`src/rtl/adpll_pkg.sv`:
```
// Shared ADPLL definitions: lock-detector state encoding and the default phase-error width.
package adpll_pkg;

    localparam int ADPLL_ERR_WIDTH = 8;

    typedef enum logic [1:0] {
        ST_UNLOCKED = 2'd0,
        ST_ACQUIRE  = 2'd1,
        ST_LOCKED   = 2'd2,
        ST_HOLDOVER = 2'd3
    } lock_state_t;

endpackage

```
`src/rtl/adpll_abs_sat.sv`:
```
// Saturating absolute value of a two's-complement word; the most-negative input maps to the
// largest positive value so the result always fits in W unsigned bits below 2^(W-1).
module adpll_abs_sat #(
    parameter int W = 8
) (
    input  logic signed [W-1:0] val_i,
    output logic        [W-1:0] abs_o
);

    localparam logic [W-1:0] MOST_NEG = {1'b1, {(W-1){1'b0}}};
    localparam logic [W-1:0] MOST_POS = {1'b0, {(W-1){1'b1}}};

    always_comb begin
        abs_o = $unsigned(val_i);
        if ($unsigned(val_i) == MOST_NEG) begin
            abs_o = MOST_POS;
        end else if (val_i[W-1]) begin
            abs_o = $unsigned(-val_i);
        end
    end

endmodule

```
`src/rtl/adpll_lock_detect.sv`:
```
// ADPLL lock detector: hysteretic acquire/release FSM sampled on ref_clk_i rising edges.
// Optional peak-error tracking while locked is enabled by defining LOCK_PEAK_EN.
module adpll_lock_detect
    import adpll_pkg::*;
#(
    parameter int ERR_WIDTH     = ADPLL_ERR_WIDTH,
    parameter int LOCK_THRESH   = 4,
    parameter int UNLOCK_THRESH = 8,
    parameter int LOCK_COUNT    = 64,
    parameter int UNLOCK_COUNT  = 4,
    parameter int CNT_WIDTH     = 8
) (
    input  logic                        fpga_clk_i,
    input  logic                        reset_i,
    input  logic                        enable_i,
    input  logic                        ref_clk_i,
    input  logic signed [ERR_WIDTH-1:0] error_i,
    output logic                        locked_o,
    output logic [1:0]                  lock_state_o,
    output logic                        lost_lock_o,
    output logic [ERR_WIDTH-1:0]        max_abs_error_o
);

    localparam logic [ERR_WIDTH-1:0] LOCK_TH   = ERR_WIDTH'(LOCK_THRESH);
    localparam logic [ERR_WIDTH-1:0] UNLOCK_TH = ERR_WIDTH'(UNLOCK_THRESH);
    localparam logic [CNT_WIDTH:0]   ACQ_END   = (CNT_WIDTH+1)'(LOCK_COUNT);
    localparam logic [CNT_WIDTH:0]   REL_END   = (CNT_WIDTH+1)'(UNLOCK_COUNT);

    lock_state_t           state_q;
    logic                  ref_q;
    logic                  locked_q;
    logic                  lost_q;
    logic [CNT_WIDTH-1:0]  acq_cnt_q;
    logic [CNT_WIDTH-1:0]  rel_cnt_q;
    logic [ERR_WIDTH-1:0]  abs_err;
    logic                  strobe;
    logic                  good;
    logic                  bad;
    logic [CNT_WIDTH:0]    acq_inc;
    logic [CNT_WIDTH:0]    rel_inc;

    adpll_abs_sat #(.W(ERR_WIDTH)) u_abs (
        .val_i (error_i),
        .abs_o (abs_err)
    );

    assign strobe  = ref_clk_i & ~ref_q;
    assign good    = (abs_err <= LOCK_TH);
    assign bad     = (abs_err > UNLOCK_TH);
    // One extra bit so the terminal compare happens before the counter could wrap.
    assign acq_inc = {1'b0, acq_cnt_q} + (CNT_WIDTH+1)'(1);
    assign rel_inc = {1'b0, rel_cnt_q} + (CNT_WIDTH+1)'(1);

    always_ff @(posedge fpga_clk_i) begin
        if (reset_i) begin
            state_q   <= ST_UNLOCKED;
            ref_q     <= 1'b0;
            locked_q  <= 1'b0;
            lost_q    <= 1'b0;
            acq_cnt_q <= '0;
            rel_cnt_q <= '0;
        end else begin
            ref_q  <= ref_clk_i;
            lost_q <= 1'b0;
            if (!enable_i) begin
                state_q   <= ST_UNLOCKED;
                locked_q  <= 1'b0;
                acq_cnt_q <= '0;
                rel_cnt_q <= '0;
            end else if (strobe) begin
                case (state_q)
                    ST_UNLOCKED: begin
                        if (good) begin
                            if (LOCK_COUNT == 1) begin
                                state_q  <= ST_LOCKED;
                                locked_q <= 1'b1;
                            end else begin
                                state_q   <= ST_ACQUIRE;
                                acq_cnt_q <= CNT_WIDTH'(1);
                            end
                        end
                    end
                    ST_ACQUIRE: begin
                        if (!good) begin
                            state_q   <= ST_UNLOCKED;
                            acq_cnt_q <= '0;
                        end else if (acq_inc == ACQ_END) begin
                            state_q   <= ST_LOCKED;
                            locked_q  <= 1'b1;
                            acq_cnt_q <= '0;
                        end else begin
                            acq_cnt_q <= acq_inc[CNT_WIDTH-1:0];
                        end
                    end
                    ST_LOCKED: begin
                        if (bad) begin
                            if (UNLOCK_COUNT == 1) begin
                                state_q  <= ST_UNLOCKED;
                                locked_q <= 1'b0;
                                lost_q   <= 1'b1;
                            end else begin
                                state_q   <= ST_HOLDOVER;
                                rel_cnt_q <= CNT_WIDTH'(1);
                            end
                        end
                    end
                    ST_HOLDOVER: begin
                        if (!bad) begin
                            state_q   <= ST_LOCKED;
                            rel_cnt_q <= '0;
                        end else if (rel_inc == REL_END) begin
                            state_q   <= ST_UNLOCKED;
                            locked_q  <= 1'b0;
                            lost_q    <= 1'b1;
                            acq_cnt_q <= '0;
                            rel_cnt_q <= '0;
                        end else begin
                            rel_cnt_q <= rel_inc[CNT_WIDTH-1:0];
                        end
                    end
                    default: begin
                        state_q  <= ST_UNLOCKED;
                        locked_q <= 1'b0;
                    end
                endcase
            end
        end
    end

`ifdef LOCK_PEAK_EN
    logic [ERR_WIDTH-1:0] peak_q;
    logic                 enter_lock;

    assign enter_lock = good && (((state_q == ST_UNLOCKED) && (LOCK_COUNT == 1)) ||
                                 ((state_q == ST_ACQUIRE) && (acq_inc == ACQ_END)));

    always_ff @(posedge fpga_clk_i) begin
        if (reset_i) begin
            peak_q <= '0;
        end else if (enable_i && strobe) begin
            if (enter_lock) begin
                peak_q <= '0;
            end else if (((state_q == ST_LOCKED) || (state_q == ST_HOLDOVER)) && (abs_err > peak_q)) begin
                peak_q <= abs_err;
            end
        end
    end

    assign max_abs_error_o = peak_q;
`else
    assign max_abs_error_o = '0;
`endif

    assign locked_o     = locked_q;
    assign lock_state_o = state_q;
    assign lost_lock_o  = lost_q;

endmodule

```
`config.mk`:
```
export PLATFORM = asap7
export DESIGN_NAME = adpll_lock_detect
export DESIGN_NICKNAME = d
export VERILOG_FILES = /design/src/rtl/adpll_pkg.sv /design/src/rtl/adpll_abs_sat.sv /design/src/rtl/adpll_lock_detect.sv
export SDC_FILE = /design/constraint.sdc
export NUM_CORES = 1
export LEC_CHECK = 0
export BUFFER_PORTS_ARGS = -buffer_cell BUFx2_ASAP7_75t_R
export CORE_MARGIN = 1
export CORE_UTILIZATION = 59
export CORNER = BC
export CTS_BUF_LIST = BUFx4_ASAP7_75t_R BUFx8_ASAP7_75t_R
export CTS_CLUSTER_SIZE = 28
export DETAILED_ROUTE_END_ITERATION = 16
export PLACE_DENSITY = 0.87
export SETUP_SLACK_MARGIN = 10.0
export SKIP_CTS_REPAIR_TIMING = 1
export SYNTH_ARGS = -nofsm -noshare
export SYNTH_HDL_FRONTEND = slang
export SYNTH_SLANG_ARGS = --single-unit
export TNS_END_PERCENT = 50
```
`constraint.sdc`:
```
# times in ps, capacitances in fF
create_clock -name fpga_clk_i -period 259 [get_ports fpga_clk_i]
set_input_delay 51.8 -clock fpga_clk_i [delete_from_list [all_inputs] [get_ports fpga_clk_i]]
set_output_delay 51.8 -clock fpga_clk_i [all_outputs]
set_load 0.5 [all_outputs]
```
Yosys cells after proc, flatten, opt, wreduce, memory -nomap -nowiden
Cells that the tools add are included.
- RAM bits: 0
- bits in latches: 0
- register bits: 21
- ROM bits: 0
- logic and storage cells: 66
- memories kept: 0
- divide/modulo/power cells: 0
- reduce and logical (&&, ||, !) cells: 10
- multiply operators: 0
- $lt $le $gt $ge: 2
- equality and inequality tests: 14
- add/sub/neg operators: 3
- bitwise gates (word level): 6
- muxes and demuxes: 25
- shifts and indexed selects: 0
- operators by type and width (kind ; count):
    2-to-1 mux 8 bit ; 10
    one-hot mux 8 bit (3 select lines) ; 1
    adder 8 x 1 -> 9 bit, second input constant ; 2
    one-hot mux 8 bit (2 select lines) ; 1
    2-to-1 mux 2 bit ; 6
    inequality test 2 bit, second input constant ; 6
    AND reduction 5 bit ; 2
    == test 9 x 3 -> 1 bit, second input constant ; 1
    == test 9 x 7 -> 1 bit, second input constant ; 1
    == test 8 bit, second input constant ; 1
    > comparator 8 x 4 -> 1 bit, second input constant ; 1
    less-or-equal comparator 8 x 3 -> 1 bit, second input constant ; 1
    negator 8 bit ; 1
    one-hot mux 2 bit (4 select lines) ; 1
    inequality test 3 bit, second input constant ; 2
    AND reduction 6 bit ; 1
    2-to-1 mux 1 bit ; 5
    inverter 1 bit ; 5
    OR reduction 5 bit ; 1
    == test 2 bit, second input constant ; 2
    nonzero test 2 bit ; 2
    AND reduction 3 bit ; 1
    nonzero test 3 bit ; 1
    == test 2 x 1 -> 1 bit, second input constant ; 1
    4 further kinds ; 4

Longest topological paths before layout
Gate-level depths: netlist of the first run.
- depth in word-level cells: 6
- depth in mapped cells: 7
- depth with buffers taken out: 6

Cells and area by module
Synthesis of the first run repeated with hierarchy kept, for this count alone.
- cell total of the unflattened synthesis: 189
- area, all modules: 22.468 um^2
- modules (own cells, without submodules) (module ; sequential area each (um^2) ; cells an instance ; instances ; area each (um^2)):
    adpll_lock_detect ; 6.124 ; 158 ; 1 ; 19.318
    adpll_abs_sat ; 0.000 ; 31 ; 1 ; 3.149

Least setup slack after synthesis of the first run
OpenSTA, ideal clock, no wires.
- path kind: input to register
- from: input port error_i[2]
- to: register rel_cnt_q[3]
- setup time: 14.9 ps
- data required time: 244.1 ps
- path slack: 22.7 ps
- data arrival time: 221.4 ps
- cell stages on the path: 7
- buffers on the path: 1
- cells stage by stage: BUFx6f > OR4x1 > AO22x2 > AO31x2 > OR4x1 > XOR2x2 > AND2x4
- longest elaborated chain between the ends: 6
- ends and longest elaborated chain (item ; RTL line ; source):
    start: declaration ; adpll_lock_detect.sv:17 ; input logic signed [ERR_WIDTH-1:0] error_i,
    negator 8 bit ; adpll_abs_sat.sv:18 ; abs_o = $unsigned(-val_i);
    2-to-1 mux 8 bit ; adpll_abs_sat.sv:17 ; end else if (val_i[W-1]) begin
    2-to-1 mux 8 bit (*) ; adpll_abs_sat.sv:15 ; if ($unsigned(val_i) == MOST_NEG) begin
    > comparator 8 x 4 -> 1 bit (*) ; adpll_lock_detect.sv:49 ; assign bad = (abs_err > UNLOCK_TH);
    2-to-1 mux 8 bit or inequality test 2 bit (tied branches) ; n/a ;
    one-hot mux 8 bit (2 select lines) or AND reduction 3 bit (tied branches) ; n/a ;
    end signal: assignment ; adpll_lock_detect.sv:118 ; rel_cnt_q <= rel_inc[CNT_WIDTH-1:0];
    end: declaration ; adpll_lock_detect.sv:34 ; logic [CNT_WIDTH-1:0] rel_cnt_q;
Every way passes the cells marked *; elsewhere a longest branch is shown, timed or not.
A chain may end at the register's enable or synchronous reset.

Worst setup path after layout of the first run
- from: register acq_cnt_q[0]
- to: register state_q[0], in the netlist lock_state_o[0]
- longest elaborated chain between the ends: 4
- ends and longest elaborated chain (item ; RTL line ; source):
    start: declaration ; adpll_lock_detect.sv:33 ; logic [CNT_WIDTH-1:0] acq_cnt_q;
    start signal: assignment ; adpll_lock_detect.sv:92 ; acq_cnt_q <= acq_inc[CNT_WIDTH-1:0];
    adder 8 x 1 -> 9 bit ; adpll_lock_detect.sv:51 ; assign acq_inc = {1'b0, acq_cnt_q} + (CNT_WIDTH+1)'(1);
    == test 9 x 7 -> 1 bit ; adpll_lock_detect.sv:87 ; end else if (acq_inc == ACQ_END) begin
    inequality test 3 bit (no source line) ; n/a ;
    AND reduction 5 bit (no source line) ; n/a ;
    end signal: assignment ; adpll_lock_detect.sv:56 ; state_q <= ST_UNLOCKED;
    end signal: assignment ; adpll_lock_detect.sv:85 ; state_q <= ST_UNLOCKED;
    end signal: assignment ; adpll_lock_detect.sv:88 ; state_q <= ST_LOCKED;
    end: declaration ; adpll_lock_detect.sv:29 ; lock_state_t state_q;
No other way between the ends.

==> metrics.log, run 1 <==
[metrics] result of the run: complete, no violations
[metrics] Routed M3 length: 163 um
[metrics] crit path launch type: flip-flop
[metrics] last element of the critical path: lock_state_o[0]
[metrics] placement-stage cell area: 22.58 um^2
[metrics] most common library cell in the layout ignoring fill and taps: DFFHQNx1
[metrics] setup repair after global routing missed its margin: no
[metrics] R2R Path End: lock_state_o[0]
[metrics] M4 layer usage reported by global route: 2.596%
[metrics] biggest fanout along the worst timing path: 6
[metrics] Primary FF master, synth: DFFHQNx1
[metrics] total leakage power: 13.94 nW
[metrics] core region area: 33.37 um^2
[metrics] cell count along the critical path: 6
[metrics] Peak supply drop: 5.570 mV
[metrics] Reg2Reg Setup Slack: 37 ps
[metrics] cells traversed along the worst timing path: OR4x1 > OR5x1 > AND5x1 > AO211x2 > XNOR2x2 > AND2x2
[metrics] share of post-route cells with drive strength above 1: 29.10%
[metrics] pin slew with the least headroom to its limit: 57.09 ps
[metrics] overall power of the completed layout: 0.2240 mW
[metrics] total of max-cap violations: 0
[metrics] worst path bufs/invs: 0
[metrics] buffer cell driving the clock tree root: BUFx4
[metrics] CP Class: flip-flop to flip-flop
[metrics] synthesized instance count: 176
[metrics] most used routing layer: M2
[metrics] chip height: 7.961 um
[metrics] final-stage net count: 202
[metrics] number of CTS-inserted buffers: 3
[metrics] master of the slowest instance on the critical path: DFFHQNx1
[metrics] total non-filler cell area in the finished layout: 22.99 um^2
[metrics] Switching Share: 24.08%
[metrics] Fmax achieved: 4.510 GHz
[metrics] IO buf count: 15
[metrics] proportion of power drawn by flip-flops and latches: 54.8%
[metrics] largest stage delay on the critical path: 50 ps
[metrics] Clock Skews: 2.327 ps
[metrics] number of synthesized register bits: 21
[metrics] 1st-iter DRT viols: 36
[metrics] family with the most delay on the worst path: simple AND/OR/NAND/NOR gates
[metrics] worst r2r path cells: 6
[metrics] Seq/Total Area, Yosys: 29.21%
[metrics] clock period minus final worst setup slack: 221.8 ps
[metrics] DR WL M4: 45 um
[metrics] CTS tree: built
[metrics] count of pins on the block boundary: 24
[metrics] cell-internal power: 0.1700 mW
[metrics] Clock H-tree levels: 1
[metrics] crit end category: flip-flop
[metrics] per-cell via count in the routed design: 6.840
[metrics] slew margin rel.: 82.16%
[metrics] number of iterations in the first detailed-routing pass: 2
[metrics] final number of setup-violating endpoints: 0
[metrics] Mapped Avg Cell Area: 0.1191 um^2
[metrics] buffers from clock root to sink, at most: 2
[metrics] power density relative to cell area: 9741 nW/um^2
[metrics] vias in the first global route: 1,446
[metrics] detailed-route wire length per cell: 1.532 um
[metrics] Remaining DRCs: 0
[metrics] P_sw: 0.05393 mW
[metrics] worst hold path stage count: 2
[metrics] arrival time reported for the critical path endpoint: 254 ps
[metrics] Post-Synthesis Cell Area: 20.97 um^2
[metrics] first-pass GRT wire length: 601 um
[metrics] starting utilization of the core area: 62.82%
[metrics] global-route M3 utilization: 13.50%
[metrics] clock latency at the later pin of the worst-skew pair: 39 ps
[metrics] Req. time, crit path: 291 ps
[metrics] worst hold path type: input pin to flip-flop
[metrics] Clock Sink Count: 21
[metrics] total wire length after detailed routing: 354 um
[metrics] x dimension of the die: 7.961 um
[metrics] number of warning messages in the yosys log: 1
[metrics] Clock Power Share: 32.9%
[metrics] clock transition at the registers of the reported paths: 17 ps
[metrics] number of max-slew violations in the final report: 0
[metrics] total grt overflow: 0
[metrics] post-synthesis to final-layout area growth: 9.667%
[metrics] maximum number of pins on one net before global-route repair: 23
[metrics] DP Wirelength: 283.4 um
[metrics] share of the clock period used by the worst path: 85.62%
[metrics] Final TNS setup: 0 ps
[metrics] Std-Cell Rows: 21
[metrics] wire length on M2: 136 um
[metrics] number of different library cells in the post-synthesis netlist: 35
[metrics] hold violation total from the final report: 0
[metrics] global-route usage over all layers: 7.390%
[metrics] commonest cells after routing, fill and taps aside: DFFHQNx1 (21), INVx1 (20), BUFx2 (15)
[metrics] Comb power frac: 12.3%
[metrics] residual antenna-violating net count after detailed routing: 0
[metrics] Synth async-reset ratio: 0%
[metrics] startpoint of the worst setup timing path: acq_cnt_q[0]
[metrics] total via count after detailed routing: 1,580
[metrics] overall die area: 63.38 um^2
[metrics] M2 capacity usage during global routing: 17.60%
[metrics] global placer's final weighted congestion: 0.5181
[metrics] startpoint of the most critical register-to-register path: acq_cnt_q[0]
[metrics] antenna cell count: 0
metrics by stage:
| stage | hold slack (ps) | util, % | setup slack [ps] | instances |
|---|---|---|---|---|
| global route | 27.75 | 68.89 | 32.73 | 231 |
| detailed placement | 50.21 | 67.67 | 16.47 | 227 |
| finish | 28.57 | 68.89 | 37.25 | 231 |
| global placement | 49.67 | 67.67 | 18.90 | 227 |
| floorplan | 47.41 | - | 22.72 | 183 |
| CTS | 27.99 | 68.89 | 37.97 | 231 |
how the worst min path moves through the flow:
| stage | startpoint | to |
|---|---|---|
| after detailed placement | acq_cnt_q[7] | acq_cnt_q[7] |
| after floorplan | acq_cnt_q[7] | acq_cnt_q[7] |
| after CTS | ref_clk_i | ref_q |
| final | ref_clk_i | ref_q |
| after global placement | acq_cnt_q[5] | acq_cnt_q[5] |
| after global routing | ref_clk_i | ref_q |
cell type report:
| type | instances | area [um^2] |
|---|---|---|
| clock buffer | 4 | 0.4082 |
| fill | 159 | 10.38 |
| inverter | 21 | 0.9331 |
| multi-input combinational | 118 | 12.68 |
| sequential | 21 | 6.124 |
| tap | 42 | 1.225 |
| tie | 8 | 0.3499 |
| timing repair buffer | 17 | 1.268 |
state kept, by name, indices dropped and copies added (netlist names):
| register | cells |
|---|---|
| rel_cnt_q | 8 |
| ref_q | 1 |
| acq_cnt_q | 8 |
| lock_state_o | 2 |
| locked_o | 1 |
| lost_lock_o | 1 |
cells by family after synthesis:
logic type                after synthesis  share of synthesized area [%]
and+or+nand+nor                        74                          33.87
buffers and inverters                  36                          10.08
DFF                                    21                          29.21
xor gates and xnor gates                4                          3.060
other                                   1                         0.2086
AOI/OAI and AO/OA                      40                          23.57
per-layer routing:
layer  vias up  part of all wire, %
M1         641                    -
M2         818                   38
M3         109                   46
M4          12                   13
M5           0                  2.5
M6           0                    0
M7           -                    0
cells in the mapped netlist (all sizes together), types with 2 or more instances:
cell    instances  share of area, %
AND2           11               4.9
AND3           14               5.8
AND4            9               4.4
AND5            3               1.7
AO21           12               5.0
AO31            2               2.2
AO32            6               3.3
AOI21           2               1.1
AOI211          2               1.7
AOI22           3               2.1
BUF            15               5.6
DFFHQN         21                29
INV            21               4.5
NAND2           8               3.3
NOR2            9               4.0
OA21            4               1.9
OA211           4               2.2
OAI21           2               1.1
OR2             4               1.7
OR3             7               2.9
OR4             4               1.9
OR5             3               1.7
XOR2            3               2.3
power by group through the flow:
stage | clock network, mW | logic [mW] | registers, mW
6_report | 0.0737 | 0.0275 | 0.123
5_1_grt | 0.0779 | 0.0287 | 0.123
4_1_cts | 0.0752 | 0.0274 | 0.123
3_5_place_dp | 0 | 0.0273 | 0.127
3_3_place_gp | 0 | 0.0267 | 0.127
2_1_floorplan | 0 | 0.0248 | 0.127
No activity file was read; power rests on OpenSTA's default activity.
==> run 2, diff against run 1 <==
--- a/config.mk
+++ b/config.mk
@@ -7,12 +7,11 @@
 export LEC_CHECK = 0
 export BUFFER_PORTS_ARGS = -buffer_cell BUFx2_ASAP7_75t_R
 export CORE_MARGIN = 1
-export CORE_UTILIZATION = 59
+export CORE_UTILIZATION = 57
 export CORNER = BC
-export CTS_BUF_LIST = BUFx4_ASAP7_75t_R BUFx8_ASAP7_75t_R
 export CTS_CLUSTER_SIZE = 28
 export DETAILED_ROUTE_END_ITERATION = 16
-export PLACE_DENSITY = 0.87
+export PLACE_DENSITY = 0.85
 export SETUP_SLACK_MARGIN = 10.0
 export SKIP_CTS_REPAIR_TIMING = 1
 export SYNTH_ARGS = -nofsm -noshare
==> run 2 against run 1 <==
Highest routed layer unchanged. Die area grew 2.6%. Via count shrank 0.95%. Cell count grew 0.87%. Critical endpoint unchanged.
==> metrics.log, run 2 (synthesis gave the netlist of run 1 again) <==
[metrics] count of pins on the block boundary: 24 (unchanged)
[metrics] launch instance of the worst min-delay path: ref_clk_i
[metrics] IO buf count: 15 (unchanged)
[metrics] cells traversed along the worst timing path: OR4x1 > OR5x1 > AND5x1 > AO211x2 > XNOR2x2 > AND2x2
[metrics] Peak supply drop: 3.005 mV (-46%)
[metrics] first-pass GRT wire length: 615 um (+2.3%)
[metrics] antenna cell count: 0 (unchanged)
[metrics] pin slew with the least headroom to its limit: 59.55 ps (+2.458 ps)
[metrics] number of iterations in the first detailed-routing pass: 3 (+1)
[metrics] detailed-route wire length per cell: 1.558 um (+1.7%)
[metrics] most common library cell in the layout ignoring fill and taps: DFFHQNx1
[metrics] per-cell via count in the routed design: 6.717 (-1.8%)
[metrics] clock latency at the later pin of the worst-skew pair: 35 ps (-4 ps)
[metrics] placement-stage cell area: 22.64 um^2 (+0.26%)
[metrics] number of CTS-inserted buffers: 3 (unchanged)
[metrics] DP Wirelength: 297.6 um (+5.0%)
[metrics] post-synthesis to final-layout area growth: 10.15%
[metrics] share of the clock period used by the worst path: 86.77% (+1.1 points)
[metrics] total leakage power: 13.99 nW (+0.39%)
[metrics] hold violation total from the final report: 0 (unchanged)
[metrics] result of the run: complete, no violations
[metrics] overall die area: 65.03 um^2 (+2.6%)
[metrics] crit end category: flip-flop
[metrics] Std-Cell Rows: 22 (+4.8%)
[metrics] total wire length after detailed routing: 363 um (+2.5%)
[metrics] total non-filler cell area in the finished layout: 23.09 um^2 (+0.44%)
[metrics] Remaining DRCs: 0 (unchanged)
[metrics] worst path bufs/invs: 0 (unchanged)
[metrics] x dimension of the die: 8.064 um (+1.3%)
[metrics] global placer's final weighted congestion: 0.5016 (-3.2%)
[metrics] crit path launch type: flip-flop
[metrics] total grt overflow: 0 (unchanged)
[metrics] buffers from clock root to sink, at most: 2 (unchanged)
[metrics] Clock H-tree levels: 1 (unchanged)
[metrics] family with the most delay on the worst path: simple AND/OR/NAND/NOR gates
[metrics] startpoint of the most critical register-to-register path: acq_cnt_q[0]
[metrics] starting utilization of the core area: 58.89% (-3.9 points)
[metrics] vias in the first global route: 1,470 (+1.7%)
[metrics] startpoint of the worst setup timing path: acq_cnt_q[0]
[metrics] Clock Skews: 3.514 ps (+1.187 ps)
[metrics] number of max-slew violations in the final report: 0 (unchanged)
[metrics] CTS tree: built
[metrics] layout filler cell count: 179 (+13%)
[metrics] final-stage net count: 202 (unchanged)
[metrics] CP Class: flip-flop to flip-flop
[metrics] global-route usage over all layers: 7.140% (-0.25 points)
[metrics] total via count after detailed routing: 1,565 (-0.95%)
[metrics] Req. time, crit path: 289 ps (-2 ps)
[metrics] area taken by flip-flops and latches: 6.124 um^2 (unchanged)
[metrics] chip height: 8.064 um (+1.3%)
[metrics] residual antenna-violating net count after detailed routing: 0 (unchanged)
[metrics] arrival time reported for the critical path endpoint: 255 ps (about the same)
[metrics] slew margin rel.: 81.39% (-0.77 points)
[metrics] power density relative to cell area: 9986 nW/um^2 (+2.5%)
[metrics] share of post-route cells with drive strength above 1: 29.10% (unchanged)
[metrics] clock transition at the registers of the reported paths: 28 ps (+12 ps)
[metrics] final number of setup-violating endpoints: 0 (unchanged)
[metrics] maximum number of pins on one net before global-route repair: 23 (unchanged)
[metrics] largest stage delay on the critical path: 53 ps (+3 ps)
[metrics] Final TNS setup: 0 ps (unchanged)
[metrics] clock period minus final worst setup slack: 224.7 ps (+2.977 ps)
[metrics] Clock Sink Count: 21 (unchanged)
[metrics] Fmax achieved: 4.450 GHz (-1.3%)
[metrics] biggest fanout along the worst timing path: 6 (unchanged)
[metrics] buffer cell driving the clock tree root: BUFx2
[metrics] Multi-input gate area: 12.68 um^2 (unchanged)
[metrics] 1st-iter DRT viols: 20 (-44%)
[metrics] commonest cells after routing, fill and taps aside: DFFHQNx1 (21), INVx1 (20), BUFx2 (18)
[metrics] worst hold path type: input pin to flip-flop
[metrics] master of the slowest instance on the critical path: DFFHQNx1
[metrics] setup repair after global routing missed its margin: no
[metrics] total of max-cap violations: 0 (unchanged)
[metrics] core region area: 35.60 um^2 (+6.7%)
==> run 2: cell types whose count changed in the layout (fill, tap and decap cells not counted) <==
cell    before  now
BUFx12       0    1
BUFx2       15   18
BUFx4        4    0
==> run 2: final cells by class <==
cell class	instances	area share, %
Clock buffer	4	1.957
Inverter	21	4.040
Multi-Input combinational cell	118	54.92
Sequential cell	21	26.52
Tap cell	44	5.556
Tie cell	8	1.515
Timing Repair Buffer	17	5.492
==> run 2: worst paths after layout <==
kind                                        end  slack (ps)  cells after the start
worst max register to register  lock_state_o[0]          34                      6
worst min-delay path                      ref_q          30                      2
worst max-delay path            lock_state_o[0]          34                      6
worst min register to register     acq_cnt_q[7]          50                      2
==> run 2: stage by stage <==
step	power (mW)	instances	hold slack, ps	setup slack, ps	utilization (%)
after floorplan	0.1518	183	47.41	22.72	-
after global placement	0.1541	229	48.80	19.46	63.60
after detailed placement	0.1546	229	49.07	16.61	63.60
after CTS	0.2312	233	29.74	35.72	64.86
after global routing	0.2359	233	28.59	31.44	64.86
final	0.2306	233	29.80	34.27	64.86
==> run 2: where the power goes <==
part	total (mW)	leakage (nW)	switching [mW]	internal, mW
Clock	0.0808	0.359	0.0389	0.0419
Combinational	0.0275	10.2	0.0166	0.0109
Sequential	0.122	3.46	0.000565	0.122
Total	0.231	14.0	0.0561	0.175
==> run 2: layer usage <==
layer | vias to the layer above | global-route usage (%) | wire length (um)
M7 | - | 0 | 0
M6 | 0 | 0 | 0
M5 | 0 | 2.181 | 7
M4 | 8 | 2.517 | 33
M3 | 71 | 15.30 | 185
M2 | 845 | 14.57 | 136
M1 | 641 | - | -
==> run 2: worst register-to-register path: stages (launching register included) <==
cell and delay (ps):
DFFHQNx1 53, OR4x1 38, OR5x1 44, AND5x1 28, AO211x2 22, XNOR2x2 21, AND2x2 14
==> run 3, diff against run 2 <==
--- a/config.mk
+++ b/config.mk
@@ -7,11 +7,11 @@
 export LEC_CHECK = 0
 export BUFFER_PORTS_ARGS = -buffer_cell BUFx2_ASAP7_75t_R
 export CORE_MARGIN = 1
-export CORE_UTILIZATION = 57
+export CORE_UTILIZATION = 52
 export CORNER = BC
 export CTS_CLUSTER_SIZE = 28
 export DETAILED_ROUTE_END_ITERATION = 16
-export PLACE_DENSITY = 0.85
+export PLACE_DENSITY = 0.82
 export SETUP_SLACK_MARGIN = 10.0
 export SKIP_CTS_REPAIR_TIMING = 1
 export SYNTH_ARGS = -nofsm -noshare
==> constraint.sdc (replaced) <==
# times in ps, capacitances in fF
create_clock -name fpga_clk_i -period 180 [get_ports fpga_clk_i]
set_input_delay 36 -clock fpga_clk_i [delete_from_list [all_inputs] [get_ports fpga_clk_i]]
set_output_delay 36 -clock fpga_clk_i [all_outputs]
set_load 0.5 [all_outputs]
==> run 3 against run 2 <==
The flow now finishes with violations (negative setup slack). Non-clock buffer count increased by 41. Sequential share of layout area fell by 3.9 points. First-iteration DRC count rose to 3.6 times the previous value. Count of clock-buffer cells in the layout unchanged. Die area rose by 7.2%. Cell count increased by 19%. Critical path depth did not move. Largest cell class unchanged.
==> metrics.log, run 3 (synthesis gave the netlist of run 1 again) <==
[metrics] buffers from clock root to sink, at most: 2 (unchanged)
[metrics] share of the clock period used by the worst path: 109.6% (+23 points)
[metrics] antenna cell count: 0 (unchanged)
[metrics] total leakage power: 19.56 nW (+40%)
[metrics] first-pass GRT wire length: 683 um (+11%)
[metrics] global-route usage over all layers: 7.480% (+0.34 points)
[metrics] overall die area: 69.71 um^2 (+7.2%)
[metrics] detailed-route wire length per cell: 1.542 um (-1.1%)
[metrics] total wire length after detailed routing: 427 um (+18%)
[metrics] buffer cell driving the clock tree root: BUFx2
[metrics] arrival time reported for the critical path endpoint: 225 ps (-30 ps)
[metrics] largest stage delay on the critical path: 41 ps (-12 ps)
[metrics] number of iterations in the first detailed-routing pass: 3 (unchanged)
[metrics] Clock Power Share: 27.0% (-8.0 points)
[metrics] final number of setup-violating endpoints: 7 (+7)
[metrics] Fmax achieved: 5.069 GHz (+14%)
[metrics] Hold Path Sink: ref_q
[metrics] number of max-slew violations in the final report: 0 (unchanged)
[metrics] min setup slack post-route: -17.29 ps (-51.56 ps)
[metrics] most common library cell in the layout ignoring fill and taps: BUFx3
[metrics] Comb power frac: 16.6% (+4.7 points)
[metrics] hold violation total from the final report: 0 (unchanged)
[metrics] chip height: 8.349 um (+3.5%)
[metrics] worst hold path stage count: 3 (+1)
[metrics] worst r2r path cells: 6 (unchanged)
[metrics] R2R Path End: lock_state_o[0]
[metrics] violations in the final reports: negative setup slack
[metrics] x dimension of the die: 8.349 um (+3.5%)
[metrics] DP Wirelength: 342 um (+15%)
[metrics] Remaining DRCs: 0 (unchanged)
[metrics] post-placement cell count: 270 (+18%)
[metrics] Req. time, crit path: 208 ps (-81 ps)
[metrics] CTS tree: built
[metrics] vias in the first global route: 1,711 (+16%)
[metrics] pin slew with the least headroom to its limit: 55.89 ps (-3.663 ps)
[metrics] core region area: 39.23 um^2 (+10%)
[metrics] clock transition at the registers of the reported paths: 26 ps (-2 ps)
[metrics] total of max-cap violations: 0 (unchanged)
[metrics] worst hold path type: input pin to flip-flop
[metrics] Clock H-tree levels: 1 (unchanged)
[metrics] setup repair after global routing missed its margin: yes
[metrics] IO buf count: 15 (unchanged)
[metrics] proportion of power drawn by flip-flops and latches: 56.4% (+3.4 points)
[metrics] cell-internal power: 0.2290 mW (+31%)
[metrics] P_sw: 0.08223 mW (+47%)
[metrics] clock period minus final worst setup slack: 197.3 ps (-27.44 ps)
[metrics] result of the run: complete, but fails checks
[metrics] total non-filler cell area in the finished layout: 27.05 um^2 (+17%)
[metrics] CP Class: flip-flop to flip-flop
[metrics] power density relative to cell area: 11,510 nW/um^2 (+15%)
[metrics] share of post-route cells with drive strength above 1: 42.42% (+13 points)
[metrics] 1st-iter DRT viols: 72 (+260%)
[metrics] crit end category: flip-flop
[metrics] Switching Share: 26.42% (+2.1 points)
[metrics] post-synthesis to final-layout area growth: 29.00%
[metrics] layout filler cell count: 213 (+19%)
[metrics] maximum number of pins on one net before global-route repair: 23 (unchanged)
[metrics] total via count after detailed routing: 1,797 (+15%)
[metrics] launch instance of the worst min-delay path: reset_i
[metrics] number of CTS-inserted buffers: 3 (unchanged)
[metrics] starting utilization of the core area: 53.44% (-5.4 points)
[metrics] per-cell via count in the routed design: 6.487 (-3.4%)
[metrics] placement-stage cell area: 26.17 um^2 (+16%)
[metrics] count of pins on the block boundary: 24 (unchanged)
[metrics] final-stage net count: 244 (+21%)
[metrics] commonest cells after routing, fill and taps aside: BUFx3 (40), DFFHQNx1 (21), INVx1 (19), BUFx2 (19), AND3x1 (13)
[metrics] final std cells w/o fill: 277 (+19%)
[metrics] Peak supply drop: 4.529 mV (+51%)
[metrics] global placer's final weighted congestion: 0.4890 (-2.5%)
[metrics] Clock Skews: 3.271 ps (-0.2431 ps)
[metrics] master of the slowest instance on the critical path: DFFHQNx1
[metrics] residual antenna-violating net count after detailed routing: 0 (unchanged)
[metrics] Std-Cell Rows: 23 (+4.5%)
[metrics] cells traversed along the worst timing path: OR4x1 > OR5x1 > AND5x1 > AO211x2 > XNOR2x2 > AND2x2
[metrics] crit path launch type: flip-flop
[metrics] Reg2Reg Setup Slack: -17 ps (-52 ps)
[metrics] overall power of the completed layout: 0.3112 mW (+35%)
[metrics] slew margin rel.: 82.54% (+1.1 points)
[metrics] Clock Sink Count: 21 (unchanged)
[metrics] total grt overflow: 0 (unchanged)
[metrics] biggest fanout along the worst timing path: 4 (-2)
[metrics] startpoint of the most critical register-to-register path: acq_cnt_q[1]
[metrics] clock latency at the later pin of the worst-skew pair: 36 ps (about the same)
[run 3: cell types whose count changed in the layout (fill, tap and decap cells not counted)]
cell | before | now
BUFx6f | 0 | 3
BUFx12 | 1 | 0
AND3x4 | 0 | 1
BUFx3 | 2 | 40
AOI22x1 | 3 | 4
INVx1 | 20 | 19
INVx3 | 0 | 1
BUFx2 | 18 | 19
AND3x1 | 14 | 13
[run 3: worst max-delay path by stage]
| stage | slack, ps | cells after the start | from | endpoint |
|---|---|---|---|---|
| finish | -17 | 6 | acq_cnt_q[1] | lock_state_o[0] |
| CTS | -19 | 6 | acq_cnt_q[3] | lock_state_o[0] |
| floorplan | -32 | 7 | error_i[2] | rel_cnt_q[3] |
| global placement | -35 | 8 | error_i[7] | lock_state_o[0] |
| global route | -19 | 6 | acq_cnt_q[1] | lock_state_o[0] |
| detailed placement | -39 | 7 | error_i[7] | acq_cnt_q[4] |
[run 3: worst max-delay path, delay by kind of cell, from the launching register on]
family | cells | cell delay (ps)
AO/OA/AOI/OAI | 1 | 20
AND/OR/NAND/NOR | 4 | 107
XOR/XNOR | 1 | 21
flip-flops | 1 | 41
[run 3: power by group through the flow]
stage	Clock (mW)	Combinational [mW]	Sequential, mW
after global placement	0	0.0490	0.183
after CTS	0.0844	0.0501	0.175
after floorplan	0	0.0380	0.183
after global routing	0.0889	0.0537	0.176
after detailed placement	0	0.0501	0.183
final	0.0841	0.0516	0.176
[run 3: layout make-up]
class / count / area [um^2] / share of cell area (%)
repair buffers: 58 / 5.030 / 18.60
well taps: 46 / 1.341 / 4.960
tie cells: 8 / 0.3499 / 1.294
clock buffers: 4 / 0.2916 / 1.078
inverters: 21 / 0.9623 / 3.558
multi-input cells: 119 / 12.95 / 47.87
flip-flops and latches: 21 / 6.124 / 22.64
[run 3: through the flow]
step	setup TNS [ps]	worst slack (ps)	hold WS [ps]	util, %
after floorplan	-296.7	-32.10	38.95	-
after global placement	-529.7	-34.50	48.95	66.70
after CTS	-81.74	-19.39	15.93	67.45
final	-43.73	-17.29	15.60	68.93
after detailed placement	-596.6	-38.99	50.10	66.70
after global routing	-66.20	-18.81	14.01	68.93
[run 3: layer usage]
layer / up-vias / global-route usage [%] / part of all wire [%] / wire [um]
M5: 0 / 2.414 / 2.8 / 12
M3: 107 / 15.89 / 51 / 217
M4: 9 / 2.117 / 9.4 / 40
M2: 953 / 15.77 / 37 / 156
M6: 0 / 0 / 0 / 0
M1: 728 / - / - / -
M7: - / 0 / 0 / 0
